`src/rtl/adc_scanner_pkg.sv`:
```
// -----------------------------------------------------------------------------
// adc_scanner_pkg
// Shared definitions for the 4-channel SPI ADC scanner: controller state
// encoding, frame geometry, result width, channel count and the command
// prefix placed in front of the channel number on MOSI.
// -----------------------------------------------------------------------------
package adc_scanner_pkg;

  localparam int unsigned FRAME_BITS = 16;  // SCLK periods per conversion frame
  localparam int unsigned RESULT_W   = 12;  // conversion result width
  localparam int unsigned NUM_CH     = 4;   // channels scanned round-robin
  localparam int unsigned CH_W       = 2;   // channel index width

  // Start bit + single-ended select, sent ahead of the channel number.
  localparam logic [1:0] CMD_PREFIX = 2'b11;

  // A frame is 34 SCLK half-periods: one setup half, 32 shift halves
  // (high phase first) and one hold half with SCLK parked low.
  localparam int unsigned HALF_W         = 6;
  localparam int unsigned HALF_SHIFT_END = 2 * FRAME_BITS;      // last low phase
  localparam int unsigned HALF_HOLD      = 2 * FRAME_BITS + 1;  // hold phase

  typedef enum logic [2:0] {
    ST_IDLE,
    ST_SETUP,
    ST_SHIFT,
    ST_HOLD,
    ST_GAP
  } state_t;

  // MOSI command word for a channel, sent MSB first.
  function automatic logic [FRAME_BITS-1:0] build_frame(input logic [CH_W-1:0] ch);
    return {CMD_PREFIX, ch, {RESULT_W{1'b0}}};
  endfunction

  // Chip select is asserted for the whole of setup, shift and hold.
  function automatic logic is_frame_state(input state_t st);
    return (st == ST_SETUP) || (st == ST_SHIFT) || (st == ST_HOLD);
  endfunction

endpackage

```
`src/rtl/adc_sclk_gen.sv`:
```
// -----------------------------------------------------------------------------
// adc_sclk_gen
// Half-period divider for the ADC serial clock. While run is high it counts
// CLK_DIV-cycle half-periods across one frame and emits single-cycle strobes
// marking where SCLK must rise or fall, where the shift phase ends and where
// the hold phase ends. Counters clear whenever run is low, so every frame
// starts from the same phase.
//
// Ports
//   clk24        system clock, rising edge
//   reset        asynchronous active-low reset
//   run_i        frame in progress (setup, shift or hold)
//   rise_o       SCLK goes high at the next clock edge
//   fall_o       SCLK goes low at the next clock edge
//   shift_end_o  last shift half-period completes at the next edge
//   frame_end_o  hold half-period completes at the next edge
// -----------------------------------------------------------------------------
module adc_sclk_gen
  import adc_scanner_pkg::*;
#(
  parameter int unsigned CLK_DIV = 6
) (
  input  logic clk24,
  input  logic reset,
  input  logic run_i,
  output logic rise_o,
  output logic fall_o,
  output logic shift_end_o,
  output logic frame_end_o
);

  localparam logic [7:0]        DIV_LAST  = 8'(CLK_DIV - 1);
  localparam logic [HALF_W-1:0] SHIFT_END = HALF_W'(HALF_SHIFT_END);
  localparam logic [HALF_W-1:0] HOLD_HALF = HALF_W'(HALF_HOLD);

  logic [7:0]        div_cnt_q;
  logic [HALF_W-1:0] half_q;
  logic              tick;

  assign tick = run_i && (div_cnt_q == DIV_LAST);

  // NOTE: state registers use non-blocking assignments so every flop samples
  // pre-edge values; blocking here would create order-dependent simulation.
  always_ff @(posedge clk24 or negedge reset) begin
    if (!reset) begin
      div_cnt_q <= '0;
      half_q    <= '0;
    end else if (!run_i) begin
      div_cnt_q <= '0;
      half_q    <= '0;
    end else if (tick) begin
      div_cnt_q <= '0;
      half_q    <= (half_q == HOLD_HALF) ? '0 : half_q + 1'b1;
    end else begin
      div_cnt_q <= div_cnt_q + 8'd1;
    end
  end

  // Even half indices before the shift end lead into a high phase, odd ones
  // into a low phase: 16 rises and 16 falls per frame.
  assign rise_o      = tick && !half_q[0] && (half_q < SHIFT_END);
  assign fall_o      = tick &&  half_q[0] && (half_q < SHIFT_END);
  assign shift_end_o = tick && (half_q == SHIFT_END);
  assign frame_end_o = tick && (half_q == HOLD_HALF);

endmodule

```
`src/rtl/adc_scanner.sv`:
```
// -----------------------------------------------------------------------------
// adc_scanner
// Continuously scans a 4-channel SPI ADC (mode 0) while enable is high. Each
// frame sends {start, single-ended, channel, 12'h000} on MOSI and captures
// 16 MISO bits, keeping the last 12 as the channel result. Channels rotate
// 0..3 and the rotation point survives idle periods.
//
// Ports
//   clk24            system clock, rising edge
//   reset            asynchronous active-low reset
//   enable           keep scanning while high (a running frame always completes)
//   spi_cs_n         ADC chip select, active low
//   spi_sclk         ADC serial clock, idle low
//   spi_mosi         command bits to the ADC
//   spi_miso         data bits from the ADC
//   ch0..ch3         latest result per channel
//   frame_done       one-cycle pulse when a channel result updates
//   scan_done        one-cycle pulse when ch3 updates
// -----------------------------------------------------------------------------
module adc_scanner
  import adc_scanner_pkg::*;
#(
  parameter int unsigned CLK_DIV = 6,
  parameter int unsigned GAP_CYC = 4
) (
  input  logic                clk24,
  input  logic                reset,
  input  logic                enable,
  output logic                spi_cs_n,
  output logic                spi_sclk,
  output logic                spi_mosi,
  input  logic                spi_miso,
  output logic [RESULT_W-1:0] ch0,
  output logic [RESULT_W-1:0] ch1,
  output logic [RESULT_W-1:0] ch2,
  output logic [RESULT_W-1:0] ch3,
  output logic                frame_done,
  output logic                scan_done
);

  localparam logic [7:0]      GAP_LAST = 8'(GAP_CYC - 1);
  localparam logic [CH_W-1:0] LAST_CH  = CH_W'(NUM_CH - 1);

  state_t                state_q, state_d;
  logic [7:0]            gap_cnt_q;
  logic [CH_W-1:0]       ch_idx_q;
  logic [FRAME_BITS-1:0] mosi_sr_q;
  logic [FRAME_BITS-1:0] miso_sr_q;
  logic [RESULT_W-1:0]   ch_q [NUM_CH];
  logic                  cs_n_q, sclk_q, mosi_q;
  logic                  frame_done_q, scan_done_q;

  logic                  run;
  logic                  sclk_rise, sclk_fall, shift_end, frame_end;
  logic [FRAME_BITS-1:0] frame_cmd;
  logic                  unused_miso_hi;

  assign run       = is_frame_state(state_q);
  assign frame_cmd = build_frame(ch_idx_q);

  // The leading four MISO bits arrive while the command is still going out
  // and carry no data.
  assign unused_miso_hi = ^miso_sr_q[FRAME_BITS-1:RESULT_W];

  adc_sclk_gen #(
    .CLK_DIV (CLK_DIV)
  ) u_sclk_gen (
    .clk24       (clk24),
    .reset       (reset),
    .run_i       (run),
    .rise_o      (sclk_rise),
    .fall_o      (sclk_fall),
    .shift_end_o (shift_end),
    .frame_end_o (frame_end)
  );

  always_ff @(posedge clk24 or negedge reset) begin
    if (!reset) state_q <= ST_IDLE;
    else        state_q <= state_d;
  end

  // Enable is only consulted in IDLE and at the end of GAP, so dropping it
  // mid-frame lets the frame finish and its result land.
  // NOTE: state_d gets its default before the case so every path assigns it;
  // otherwise a latch is inferred for the uncovered conditions.
  always_comb begin
    state_d = state_q;
    case (state_q)
      ST_IDLE:  if (enable)    state_d = ST_SETUP;
      ST_SETUP: if (sclk_rise) state_d = ST_SHIFT;
      ST_SHIFT: if (shift_end) state_d = ST_HOLD;
      ST_HOLD:  if (frame_end) state_d = ST_GAP;
      ST_GAP:   if (gap_cnt_q == GAP_LAST) state_d = enable ? ST_SETUP : ST_IDLE;
      default:  state_d = ST_IDLE;
    endcase
  end

  // Pins are registered from the next state so they line up with state_q and
  // nothing reaches an output combinationally.
  // NOTE: the result registers are reset explicitly because software reads
  // them as a defined zero until the first conversion of each channel lands.
  always_ff @(posedge clk24 or negedge reset) begin
    if (!reset) begin
      gap_cnt_q    <= '0;
      ch_idx_q     <= '0;
      mosi_sr_q    <= '0;
      miso_sr_q    <= '0;
      cs_n_q       <= 1'b1;
      sclk_q       <= 1'b0;
      mosi_q       <= 1'b0;
      frame_done_q <= 1'b0;
      scan_done_q  <= 1'b0;
      for (int i = 0; i < NUM_CH; i++) ch_q[i] <= '0;
    end else begin
      frame_done_q <= 1'b0;
      scan_done_q  <= 1'b0;
      cs_n_q       <= !is_frame_state(state_d);
      gap_cnt_q    <= (state_q == ST_GAP) ? gap_cnt_q + 8'd1 : '0;

      // Command bit 15 is presented for the whole setup half-period.
      if (state_q != ST_SETUP && state_d == ST_SETUP) begin
        mosi_sr_q <= frame_cmd;
        mosi_q    <= frame_cmd[FRAME_BITS-1];
      end

      if (sclk_rise) begin
        sclk_q    <= 1'b1;
        miso_sr_q <= {miso_sr_q[FRAME_BITS-2:0], spi_miso};
      end

      // After the 16th fall the shifter has emptied, so MOSI parks at 0.
      if (sclk_fall) begin
        sclk_q    <= 1'b0;
        mosi_q    <= mosi_sr_q[FRAME_BITS-2];
        mosi_sr_q <= {mosi_sr_q[FRAME_BITS-2:0], 1'b0};
      end

      if (frame_end) begin
        ch_q[ch_idx_q] <= miso_sr_q[RESULT_W-1:0];
        frame_done_q   <= 1'b1;
        scan_done_q    <= (ch_idx_q == LAST_CH);
        ch_idx_q       <= ch_idx_q + 1'b1;
      end
    end
  end

  assign spi_cs_n   = cs_n_q;
  assign spi_sclk   = sclk_q;
  assign spi_mosi   = mosi_q;
  assign ch0        = ch_q[0];
  assign ch1        = ch_q[1];
  assign ch2        = ch_q[2];
  assign ch3        = ch_q[3];
  assign frame_done = frame_done_q;
  assign scan_done  = scan_done_q;

endmodule

```
`config.mk`:
```
export PLATFORM = asap7
export DESIGN_NAME = adc_scanner
export DESIGN_NICKNAME = d
export VERILOG_FILES = /design/src/rtl/adc_scanner_pkg.sv /design/src/rtl/adc_sclk_gen.sv /design/src/rtl/adc_scanner.sv
export SDC_FILE = /design/constraint.sdc
export NUM_CORES = 1
export LEC_CHECK = 0
export BUFFER_PORTS_ARGS = -buffer_cell BUFx3_ASAP7_75t_R
export CAP_MARGIN = 10
export CORE_UTILIZATION = 59
export CORNER = TC
export CTS_CLUSTER_DIAMETER = 15
export CTS_CLUSTER_SIZE = 30
export DETAILED_ROUTE_END_ITERATION = 12
export PLACE_DENSITY = 0.86
export REMOVE_ABC_BUFFERS = 1
export SYNTH_ARGS = -nofsm -noshare
export SYNTH_HDL_FRONTEND = slang
export SYNTH_SLANG_ARGS = --single-unit
```
`constraint.sdc`:
```
# times in ps, capacitances in fF
create_clock -name clk24 -period 310 [get_ports clk24]
set_clock_uncertainty 15 [all_clocks]
set_input_delay 31 -clock clk24 [delete_from_list [all_inputs] [get_ports clk24]]
set_output_delay 31 -clock clk24 [all_outputs]
set_load 5 [all_outputs]
```
# Word level (Yosys, flattened, before mapping)
# Index checks and enable logic that the tools add are counted.
# classes
order_cmp,3
n_mul,0
bitwise,1
shifts,0
eq_ne,14
muxes,24
n_addsub,4
div_mod_pow,0
n_reduce_logical,18
# op_table
operator,count
bitwise mux 48 bit,1
two-way mux 15 bit,2
demux 12 bit (select 2 bit),1
two-way mux 8 bit,3
two-way mux 6 bit,3
adder 8 x 1 -> 8 bit (second input constant),2
two-way mux 3 bit,5
case mux 3 bit (5 select lines),1
== test 3 x 2 -> 1 bit (second input constant),4
== test 6 bit (second input constant),2
two-way mux 12 bit,1
logical AND 1 bit,9
== test 8 x 2 -> 1 bit (second input constant),1
== test 8 x 3 -> 1 bit (second input constant),1
two-way mux 1 bit,7
adder 6 x 1 -> 6 bit (second input constant),1
== test 3 x 1 -> 1 bit (second input constant),2
less-than comparator 6 bit (second input constant),1
logical OR 1 bit,4
nonzero test 2 bit,2
== test 3 bit (second input constant),1
greater-or-equal comparator 3 bit (second input constant),1
zero test 3 bit,1
less-than comparator 3 x 1 -> 1 bit (second input constant),1
other kinds (6),7
# totals
register_bits,107
out_inout_bits,53
ram_bits,0
memories,0
latchBits,0
wordCells,80
mem_bits_ro,0

# Logic depth before layout (Yosys ltp)
# Gate-level depths: netlist (run 1).
# depth
ltp_word,12
ltp_mapped,6
mapped_depth_nobuf,5

# Hierarchy
# From an unflattened synthesis (run 1), not the netlist that was laid out.
# hier_totals
hier_cells,437
hier_area_um2,64.706
# by_module_without_submodules
mod,seq_area_each_um2,n_inst,cells_each,area_per_inst_um2
adc_scanner,30.705,1,361,53.567
adc_sclk_gen,5.307,1,76,11.139

# Worst setup path before layout (run 1)
# Ideal clock, no wire load.
# synth_path
kind,flip-flop to flip-flop
from,register u_sclk_gen.half_q[4]
to,register ch_q (netlist bit ch1[10])
path_slack_ps,9.8
path_buffers,1
arrival_time_ps,262.5
period_less_slack_ps,300.2
path_stages_with_launch,7
required_ps,272.4
cell_sequence,DFFASRHQNx1 -> NAND2x1 -> OR5x1 -> OR5x1 -> BUFx3 -> AND2x2 -> AOI21x1
# synth_between
elab_chain_cells,2
# synth_lines
item,line_no,source
"start, declared",adc_sclk_gen.sv:37,logic [HALF_W-1:0] half_q;
"start signal, assigned",adc_sclk_gen.sv:53,half_q <= (half_q == HOLD_HALF) ? '0 : half_q + 1'b1;
== test 6 bit,adc_sclk_gen.sv:64,assign frame_end_o = tick && (half_q == HOLD_HALF);
logical AND 1 bit,adc_sclk_gen.sv:64,
"end signal, assigned by index",adc_scanner.sv:139,ch_q[ch_idx_q] <= miso_sr_q[RESULT_W-1:0];
"end, declared",adc_scanner.sv:49,logic [RESULT_W-1:0] ch_q [NUM_CH];
# No other way between the ends.
# A chain may end at the register's enable or synchronous reset.

# Final worst setup path (run 1)
# layout_path
from,register state_q[1]
to,register ch_q (netlist bit ch0[10])
# layout_between
elab_chain_cells,5
# layout_lines
item,line_no,source
"start, declared",adc_scanner.sv:44,"state_t state_q, state_d;"
"start signal, assigned",adc_scanner.sv:79,else state_q <= state_d;
== test 3 x 1 -> 1 bit / == test 3 x 2 -> 1 bit (equally long branches),adc_scanner_pkg.sv:38,return (st == ST_SETUP) || (st == ST_SHIFT) || (st == ST_HOLD);
logical OR 1 bit,adc_scanner_pkg.sv:38,
logical OR 1 bit *,adc_scanner_pkg.sv:38,
logical AND 1 bit *,adc_sclk_gen.sv:40,assign tick = run_i && (div_cnt_q == DIV_LAST);
logical AND 1 bit *,adc_sclk_gen.sv:64,
# Mark *: on every way between the ends. The rest lies on a longest branch, timed or not.

==> results of run 1 <==
## worst max path at each step
stage                            startpoint         end  depth (start not counted)
floorplan           u_sclk_gen.div_cnt_q[1]  state_q[1]                          5
detailed placement     u_sclk_gen.half_q[2]      ch2[9]                          5
global placement       u_sclk_gen.half_q[4]      ch2[3]                          5
finish                           state_q[1]     ch0[10]                          5
CTS                 u_sclk_gen.div_cnt_q[6]  state_q[0]                          5
global route           u_sclk_gen.half_q[2]      ch1[9]                          5
## worst max-delay path, stage by stage, from the launching register on
cell,delay [ps]
DFFASRHQNx1_ASAP7_75t_R,75
NAND2x1_ASAP7_75t_R,34
NAND2x1_ASAP7_75t_R,32
OR5x2_ASAP7_75t_R,80
AND2x2_ASAP7_75t_R,33
AOI21x1_ASAP7_75t_R,12
## metal layers
layer / vias to the layer above / track usage, %
M1: 1619 / -
M2: 2382 / 20.1
M3: 293 / 20.3
M4: 48 / 1.68
M5: 0 / 2.47
M6: 0 / 0
M7: - / 0
## sequential cells by signal, indices dropped and copies added, names as in the netlist, 6 cells and up
| name | flops |
|---|---|
| ch1 | 12 |
| ch2 | 12 |
| miso_sr_q | 12 |
| ch3 | 12 |
| gap_cnt_q | 8 |
| ch0 | 12 |
| u_sclk_gen.half_q | 6 |
| u_sclk_gen.div_cnt_q | 8 |
## through the flow
stage / hold slack [ps] / area [µm²] / power, mW / setup TNS (ps) / util (%)
2_1_floorplan: -10.7 / 67.6 / 0.552 / -264 / -
3_3_place_gp: 33.1 / 77.1 / 0.616 / 0 / 71.4
3_5_place_dp: 32.7 / 77.1 / 0.622 / 0 / 71.4
4_1_cts: 7.17 / 79.2 / 0.796 / 0 / 73.3
5_1_grt: 6.59 / 79.7 / 0.827 / 0 / 73.8
6_report: 1.11 / 79.7 / 0.803 / 0 / 73.8
## layout by cell type (no fill, tap or decap), types with 5 or more instances in the layout
cell type                 n
XOR2x2_ASAP7_75t_R        5
OR4x1_ASAP7_75t_R         5
INVx1_ASAP7_75t_R        63
AOI21x1_ASAP7_75t_R      62
BUFx2_ASAP7_75t_R        18
AND2x2_ASAP7_75t_R       73
TIEHIx1_ASAP7_75t_R      95
OAI21x1_ASAP7_75t_R       5
DFFASRHQNx1_ASAP7_75t_R  95
NAND2x1_ASAP7_75t_R      13
NOR2x1_ASAP7_75t_R        6
OA21x2_ASAP7_75t_R        7
AND4x1_ASAP7_75t_R        6
BUFx3_ASAP7_75t_R        84
AND3x1_ASAP7_75t_R       25
OR3x1_ASAP7_75t_R         8
## what timing repair did
| action | 4_1_cts | 5_1_grt |
|---|---|---|
| resized for setup | 3 | 2 |
| endpoints found under the setup margin | 25 | 39 |
| endpoints found under the hold margin | 37 | 0 |
| pin swaps | 0 | 3 |
| hold buffers | 8 | 0 |
| setup buffers | 0 | 4 |
## cells by family (layout without fill, tap and decap cells)
group | Yosys count | in the layout | share of synthesized area [%]
compound gates | 79 | 79 | 13.9
xor+xnor | 9 | 9 | 2.19
buf+inv | 91 | 173 | 7.96
flops | 95 | 95 | 54.6
other cells | 1 | 95 | 0.0663
simple gates | 154 | 154 | 21.3
## power by group through the flow
stage / registers, mW / clock network, mW / logic [mW]
global placement: 0.395 / 0 / 0.221
CTS: 0.386 / 0.182 / 0.228
floorplan: 0.388 / 0 / 0.164
global route: 0.389 / 0.192 / 0.246
finish: 0.384 / 0.182 / 0.237
detailed placement: 0.396 / 0 / 0.226
## cell type report
class                      instances  area, µm²
inverter                          63       2.76
multi-input combinational        242       24.8
clock inverter                     4      0.350
tap                               76       2.22
tie                               95       4.16
clock buffer                      12       1.08
fill                             536       28.3
sequential                        95       36.0
timing repair buffer              94       8.28
==> flow_summary.json, run 1 <==
{
  "register_area_share_after_synthesis_pct": 54.6,
  "critical_path.startpoint_type": "flip-flop",
  "post_synth_instance_area_um2": 66.0,
  "synthDominantCellAreaShare_pct": 54.6,
  "tightest_slew_ps": 159,
  "numCtsBuffers": 9,
  "timing.final.ws_setup_ps": 5.02,
  "r2r_end": "ch0[10]",
  "area_of_the_placeable_core_um2": 108,
  "antenna-diode-count": 0,
  "flops_latches_synth": 95,
  "floorplan.die_area_um2": 158,
  "critical_path_class": "flip-flop to flip-flop",
  "finalWorstPathRequiredPeriod_ps": 305,
  "initial_util_pct": 61.1,
  "detailroute.wirelength.m3_um": 642,
  "tritoncts_num_sinks": 95,
  "setup_viol": 0,
  "grt_first_pass_wirelength_mm": 1.94,
  "finalCritPeriodShare_pct": 98.4,
  "fmaxAchievable_mhz": 3280,
  "synth-async-reset-ratio_pct": 100,
  "max-clock-path-buffers": 2,
  "clk-insertion-delay-late_ps": 69,
  "row_count": 38,
  "detailed_place_hpwl_um": 868,
  "boundaryPins": 57,
  "leakage_nw": 64.1,
  "peakVddDrop_mv": 5.64,
  "gp_congestion": 0.563,
  "drt_pre_antenna_iters": 4,
  "post_synth_main_area_contributors": "DFFASRHQNx1_ASAP7_75t_R (55%), AOI21x1_ASAP7_75t_R (11%), AND2x2_ASAP7_75t_R (9.7%)",
  "pwr_density_cell_mw_per_mm2": 10100,
  "report.final.hold_viol_count": 0,
  "synth.distinct_cells": 28,
  "cp.required_ps": 343,
  "h-tree-depth": 3,
  "clock_input_transition_at_the_sequential_cells_of_the_worst_setup_and_hold_paths_ps": 46,
  "post_detailed_route_drc_marker_count": 0,
  "port-buffer-count": 56,
  "crit_path_max_fanout": 12,
  "yosys-top-cells-count": "DFFASRHQNx1_ASAP7_75t_R (95), AND2x2_ASAP7_75t_R (73), INVx1_ASAP7_75t_R (63)",
  "hold_class": "primary input to async pin",
  "die_w_um": 12.6,
  "power.sequential.fraction_pct": 47.9,
  "m2_wire_length_um": 397,
  "crit_arrival_ps": 338,
  "initialDrtViolationCount": 129,
  "max_cap_violation_count": 0,
  "highest_layer": "M5",
  "count_of_vias_placed_by_the_detailed_router": 4342,
  "via_density_per_instance": 6.38,
  "detail_route.wl_per_cell_um": 1.71,
  "synthMostInstantiatedCell": "DFFASRHQNx1_ASAP7_75t_R",
  "worst_setup_path_end_kind": "flip-flop",
  "yosysWarningCount": 1,
  "ant_nets": 0,
  "syn_inst": 429,
  "first_global_vias": 4094,
  "r2r.worst_path.cells": 5,
  "total_wire_length_mm": 1.16,
  "power.combinational.fraction_pct": 29.5,
  "globalRouteTotalUtil_pct": 9.17,
  "power.net_switching_uw": 330,
  "dpl.cell_count": 653,
  "final_nets": 604,
  "swShare_pct": 41.1,
  "grt_max_degree": 62,
  "post_synthesis_cell_type_with_the_largest_combined_area": "DFFASRHQNx1_ASAP7_75t_R",
  "share_of_post_route_cells_with_drive_strength_above_1_pct": 35.2,
  "synth_flop_cell": "DFFASRHQNx1_ASAP7_75t_R",
  "clock_tree_from_tritoncts": "built",
  "synth.avg_cell_area_um2": 0.154,
  "power.share.clock_pct": 22.6,
  "grt_overflow": 0,
  "routed_wire_length_on_m4_um": 96,
  "flow.area_growth_from_synthesis_pct": 20.8,
  "final-instance-count-excl-fill": 681,
  "cell_internal_pwr_uw": 473,
  "finalMaxSlewViolations": 0,
  "ctsRootBufferMaster": "BUFx2_ASAP7_75t_R",
  "die_height_um": 12.6,
  "timing.reg2reg.setup_slack_ps": 5,
  "timing.rr.start": "state_q[1]",
  "relSlewSlack_pct": 50.3,
  "setup_repair_after_global_routing_missed_its_margin": "false",
  "dpl_worst_slack_ps": 3.09,
  "outcome": "finished, final reports clean"
}
Power figures use the tool's default switching activity.
==> inputs of run 2 (changes only) <==
SYNTH_HIERARCHICAL = 1   (was not set)
SYNTH_MINIMUM_KEEP_SIZE = 0   (was not set)
==> run 2 against run 1 <==
The flow now finishes with violations (negative setup slack). Routed wire length up 2.6%. Via count about the same. Utilization up 3.5 points. Die area down 1.6%. Sequential power down 47%. Clock power up 11%. Sequential share of layout area down 1.6 points. Critical endpoint is now ch0[2].
==> flow_summary.json, run 2 <==
{
  "setup_repair_after_global_routing_missed_its_margin": "true",
  "finalCritPeriodShare_pct": 107,
  "post_detailed_route_drc_marker_count": 0,
  "clk-insertion-delay-late_ps": 70,
  "boundaryPins": 57,
  "hold_ws_ps": 3.20,
  "post_synth_main_area_contributors": "DFFASRHQNx1_ASAP7_75t_R (56%), OA21x2_ASAP7_75t_R (10%), NAND2x1_ASAP7_75t_R (9.5%)",
  "path_cells": "INVx1 -> OR5x1 -> INVx1 -> AND4x1 -> BUFx3 -> AND3x2 -> BUFx4f -> OA21x2",
  "worst_setup_path_end_kind": "flip-flop",
  "critical_path.startpoint_type": "flip-flop",
  "hold_class": "primary input to async pin",
  "leakage_nw": 79.3,
  "final_core_utilization_pct": 77.2,
  "layout.filler_cells": 476,
  "grt_overflow": 0,
  "first_global_vias": 4124,
  "pwr_density_cell_mw_per_mm2": 5150,
  "relSlewSlack_pct": 40.9,
  "clock_input_transition_at_the_sequential_cells_of_the_worst_setup_and_hold_paths_ps": 47,
  "die_height_um": 12.5,
  "ctsRootBufferMaster": "BUFx2_ASAP7_75t_R",
  "numCtsBuffers": 9,
  "grt_first_pass_wirelength_mm": 1.88,
  "crit_path_max_fanout": 6,
  "post_synth_instance_area_um2": 64.7,
  "synth_flop_cell": "DFFASRHQNx1_ASAP7_75t_R",
  "timing.rr.start": "u_sclk_gen/half_q[3]",
  "crit_path_top_delay_cell": "DFFASRHQNx1_ASAP7_75t_R",
  "timing.final.ws_setup_ps": -22.1,
  "yosys-top-cells-count": "DFFASRHQNx1_ASAP7_75t_R (95), INVx1_ASAP7_75t_R (81), NAND2x1_ASAP7_75t_R (70)",
  "dpl_worst_slack_ps": -15.8,
  "setup_viol": 51,
  "synthDominantCellAreaShare_pct": 55.7,
  "finalMaxSlewViolations": 0,
  "peakVddDrop_mv": 3.02,
  "timing.reg2reg.setup_slack_ps": -22,
  "synth.distinct_cells": 31,
  "via_density_per_instance": 6.08,
  "final_nets": 637,
  "globalRouteTotalUtil_pct": 9.50,
  "antenna-diode-count": 0,
  "floorplan.die_area_um2": 156,
  "grt_max_degree": 41,
  "report.final.hold_viol_count": 0,
  "synthMostInstantiatedCell": "DFFASRHQNx1_ASAP7_75t_R",
  "synth-async-reset-ratio_pct": 100,
  "violations_in_the_final_reports": "negative setup slack",
  "mostFrequentLayoutCells": "DFFASRHQNx1_ASAP7_75t_R (95), TIEHIx1_ASAP7_75t_R (95), BUFx3_ASAP7_75t_R (90), INVx1_ASAP7_75t_R (81), NAND2x1_ASAP7_75t_R (70)",
  "clock_tree_from_tritoncts": "built",
  "synth.avg_cell_area_um2": 0.148,
  "critical_path.most_common_cell": "INVx1_ASAP7_75t_R",
  "initial_util_pct": 60.5,
  "share_of_post_route_cells_with_drive_strength_above_1_pct": 38.1,
  "critical_path_class": "flip-flop to flip-flop",
  "die_w_um": 12.5,
  "flow.area_growth_from_synthesis_pct": 27.6,
  "crit_arrival_ps": 371,
  "gp_congestion": 0.554,
  "register_area_share_after_synthesis_pct": 55.7,
  "initialDrtViolationCount": 100,
  "total_wire_length_mm": 1.19,
  "syn_inst": 437,
  "flops_latches_synth": 95,
  "detail_route.wl_per_cell_um": 1.67,
  "post_dp_cell_area_um2": 78.2,
  "r2r_end": "ch0[2]",
  "max_cap_violation_count": 0,
  "fmaxAchievable_mhz": 3010,
  "finalInstanceArea_um2": 82.6,
  "r2r.worst_path.cells": 8,
  "cp.required_ps": 349,
  "tightest_slew_ps": 189,
  "yosysWarningCount": 33,
  "row_count": 38,
  "ant_nets": 0,
  "port-buffer-count": 56,
  "finalSetupTns_ps": -815,
  "detailed_place_hpwl_um": 816,
  "drt_pre_antenna_iters": 3,
  "finalWorstPathRequiredPeriod_ps": 332,
  "max-clock-path-buffers": 2,
  "post_synthesis_cell_type_with_the_largest_combined_area": "DFFASRHQNx1_ASAP7_75t_R",
  "h-tree-depth": 3,
  "tritoncts_num_sinks": 95,
  "area_of_the_placeable_core_um2": 107,
  "count_of_vias_placed_by_the_detailed_router": 4344,
  "critical_path.max_stage_delay_ps": 68,
  "outcome": "finished with violations"
}
-- run 2: cell types whose count changed in the layout (fill, tap and decap cells not counted), moves of 14 or more --
cell                 before  now
INVx1_ASAP7_75t_R        63   81
AND2x2_ASAP7_75t_R       73   11
OA21x2_ASAP7_75t_R        7   64
AOI21x1_ASAP7_75t_R      62    1
BUFx6f_ASAP7_75t_R        1   15
NAND2x1_ASAP7_75t_R      13   70
-- run 2: how the worst max path moves through the flow --
stage                     to                     from  cells after the start  slack (ps)
finish                ch0[2]     u_sclk_gen/half_q[3]                      8         -22
global route          ch3[0]     u_sclk_gen/half_q[3]                      9         -33
CTS                  ch3[10]     u_sclk_gen/half_q[3]                      9         -18
detailed placement  spi_cs_n  u_sclk_gen/div_cnt_q[0]                      9         -16
global placement     ch3[11]  u_sclk_gen/div_cnt_q[0]                      9         -11
floorplan           spi_cs_n  u_sclk_gen/div_cnt_q[0]                      8        -118
-- run 2: per-stage QoR --
step / power, mW / std cells
after floorplan: 0.219 / 500
after global placement: 0.229 / 676
after detailed placement: 0.229 / 676
after CTS: 0.425 / 707
after global routing: 0.437 / 714
final: 0.425 / 714
-- run 2: report_power, final --
part | leakage, nW | internal, mW | switching (mW)
combinational | 63.7 | 0.00397 | 0.0168
sequential | 13.7 | 0.200 | 0.00203
clock | 1.97 | 0.0755 | 0.127
-- run 2: cell families (layout without fill, tap and decap cells) --
family                    count (synthesis)  count (layout)  share of synthesized area, %
and+or+nand+nor                         137             137                          19.4
DFF                                      95              95                          55.7
other                                     2              95                         0.135
AOI/OAI and AO/OA                        81              81                          13.3
buffers and inverters                   112             220                          8.99
xor gates and xnor gates                 10              10                          2.48
-- run 2: area by class of cell --
class                      count  area [µm²]  area share, %
tie                           95        4.16           5.03
timing repair buffer         122        11.7           14.2
clock buffer                  12        1.24           1.50
sequential                    95        36.0           43.6
tap                           76        2.22           2.68
clock inverter                 4       0.612          0.741
multi-input combinational    228        23.1           27.9
inverter                      82        3.60           4.36
-- run 2: repair_timing --
action                                 in CTS  in global routing
gates resized for setup                    13                 16
hold buffers                                9                  0
gates cloned                                3                  4
setup endpoints to repair                  66                 66
endpoints found under the hold margin      45                  0
setup buffers                               3                  5
pin swaps                                   3                 11
-- run 2: worst max-delay path, delay by kind of cell (launching register included) --
| kind | cells | cell delay [ps] |
|---|---|---|
| buffers and inverters | 4 | 83 |
| flip-flops | 1 | 68 |
| AND/OR/NAND/NOR | 3 | 126 |
| AO/OA/AOI/OAI | 1 | 22 |
-- run 2: layer usage --
layer | track usage (%) | part of all wire, % | wire, µm | vias up
M7 | 0 | 0 | 0 | -
M6 | 0 | 0.17 | 2 | 0
M5 | 3.30 | 2.8 | 33 | 2
M4 | 2.12 | 11 | 133 | 37
M3 | 20.5 | 53 | 632 | 270
M2 | 20.6 | 33 | 389 | 2385
M1 | - | - | - | 1650
==> inputs of run 3 (changes only) <==
SETUP_SLACK_MARGIN = 20.0   (was not set)
==> run 3 against run 2 <==
The flow still finishes with violations (negative setup slack). Maximum frequency shrank 0.76%. Count of clock-buffer cells in the layout is the same. Design area grew 2.3%. Global-route usage grew 0.060 points. Worst hold slack lost 0.68 ps. Die area is the same. Critical endpoint is now ch3[0]. Highest routed layer unchanged.
==> flow_summary.json, run 3 (synthesized netlist as in run 2, its figures left out) <==
{
  "boundaryPins": 57,
  "initialDrtViolationCount": 85,
  "max_cap_violation_count": 0,
  "critical_path_class": "flip-flop to flip-flop",
  "post_detailed_route_drc_marker_count": 0,
  "setup_repair_after_global_routing_missed_its_margin": "true",
  "hold_class": "primary input to async pin",
  "count_of_vias_placed_by_the_detailed_router": 4548,
  "detailed_place_hpwl_um": 816,
  "report.final.hold_viol_count": 0,
  "post_dp_cell_area_um2": 78.2,
  "final_nets": 651,
  "grt_overflow": 0,
  "drt_pre_antenna_iters": 3,
  "clk-insertion-delay-late_ps": 71,
  "cp.required_ps": 349,
  "pwr_density_cell_mw_per_mm2": 5040,
  "row_count": 38,
  "grt_max_degree": 41,
  "setup_viol": 52,
  "final-instance-count-excl-fill": 728,
  "globalRouteTotalUtil_pct": 9.56,
  "ctsRootBufferMaster": "BUFx2_ASAP7_75t_R",
  "highest_layer": "M6",
  "relSlewSlack_pct": 40.5,
  "total_wire_length_mm": 1.28,
  "timing.final.ws_setup_ps": -24.6,
  "routed_wire_length_on_m4_um": 151,
  "post-layout-total-power_uw": 426,
  "tritoncts_num_sinks": 95,
  "antenna-diode-count": 0,
  "violations_in_the_final_reports": "negative setup slack",
  "finalSetupTns_ps": -821,
  "m2_wire_length_um": 402,
  "port-buffer-count": 56,
  "layout.cells.most_common": "BUFx3_ASAP7_75t_R",
  "fmaxAchievable_mhz": 2990,
  "layout.filler_cells": 445,
  "dpl.cell_count": 676,
  "gp_congestion": 0.554,
  "mostFrequentLayoutCells": "BUFx3_ASAP7_75t_R (98), DFFASRHQNx1_ASAP7_75t_R (95), TIEHIx1_ASAP7_75t_R (95), INVx1_ASAP7_75t_R (79), NAND2x1_ASAP7_75t_R (70)",
  "crit_path_max_fanout": 6,
  "grt_first_pass_wirelength_mm": 1.90,
  "share_of_post_route_cells_with_drive_strength_above_1_pct": 39.9,
  "clock_input_transition_at_the_sequential_cells_of_the_worst_setup_and_hold_paths_ps": 48,
  "finalCritPeriodShare_pct": 108,
  "tightest_slew_ps": 190,
  "detail_route.wl_per_cell_um": 1.76,
  "timing.reg2reg.setup_slack_ps": -25,
  "initial_util_pct": 60.5,
  "critical_path.startpoint_type": "flip-flop",
  "finalWorstPathRequiredPeriod_ps": 335,
  "max-clock-path-buffers": 2,
  "via_density_per_instance": 6.25,
  "ant_nets": 0,
  "leakage_nw": 84.5,
  "clock_tree_from_tritoncts": "built",
  "die_w_um": 12.5,
  "flow.area_growth_from_synthesis_pct": 30.6,
  "numCtsBuffers": 9,
  "floorplan.die_area_um2": 156,
  "detailroute.wirelength.m3_um": 681,
  "finalInstanceArea_um2": 84.5,
  "outcome": "finished with violations",
  "timing.rr.start": "u_sclk_gen/half_q[3]",
  "first_global_vias": 4158,
  "h-tree-depth": 3,
  "finalMaxSlewViolations": 0,
  "area_of_the_placeable_core_um2": 107,
  "worst_setup_path_end_kind": "flip-flop",
  "die_height_um": 12.5,
  "crit_arrival_ps": 374,
  "peakVddDrop_mv": 3.29,
  "worst_setup_path_startpoint": "u_sclk_gen/half_q[3]"
}
-- run 3: report_power, final --
part           switching [mW]  internal [mW]  leakage (nW)
logic                  0.0169        0.00394          68.9
registers             0.00205          0.200          13.7
clock network           0.127         0.0755          1.97
total                   0.146          0.279          84.5
-- run 3: stage by stage --
step	setup slack, ps	hold WS (ps)	utilization, %
floorplan	-118	-10.7	-
global placement	-11.0	38.6	73.1
detailed placement	-15.8	38.7	73.1
CTS	-18.4	1.65	76.4
global route	-33.5	-0.969	79.0
finish	-24.6	2.52	79.0
-- run 3: routing by layer --
metal	vias to the layer above	GRT usage (%)
M1	1678	-
M2	2477	20.8
M3	340	20.6
M4	51	2.12
M5	2	3.30
M6	0	0
M7	-	0
-- run 3: repair_timing --
item,in CTS,in global routing
pin swaps,20,21
setup buffers,5,12
hold endpoints to repair,45,0
endpoints found under the setup margin,70,71
hold buffers,9,0
resized for setup,15,31
cloned,3,7
-- run 3: final timing paths --
kind	end	cells past startpoint
max	ch3[0]	9
max reg2reg	ch3[0]	9
min reg2reg	spi_mosi	1
min	scan_done	5
min in group clk24	miso_sr_q[0]	5
max in group asynchronous	spi_cs_n	5
-- run 3: layout make-up --
type / instances / area, µm² / area share, %
repair buffers: 136 / 13.6 / 16.0
inverters: 82 / 3.63 / 4.30
clock buffers: 12 / 1.24 / 1.47
tie cells: 95 / 4.16 / 4.92
multi-input cells: 228 / 23.1 / 27.3
clock inverters: 4 / 0.612 / 0.725
well taps: 76 / 2.22 / 2.62
flip-flops and latches: 95 / 36.0 / 42.6
-- run 3: worst max-delay path: stages, from the launching register on --
cell and delay [ps]:
DFFASRHQNx1_ASAP7_75t_R 68, INVx1_ASAP7_75t_R 14, OR5x1_ASAP7_75t_R 51, INVx1_ASAP7_75t_R 16, AND4x1_ASAP7_75t_R 34, INVx1_ASAP7_75t_R 14, OR3x1_ASAP7_75t_R 34, INVx2_ASAP7_75t_R 23
BUFx6f_ASAP7_75t_R 26, OA21x2_ASAP7_75t_R 22
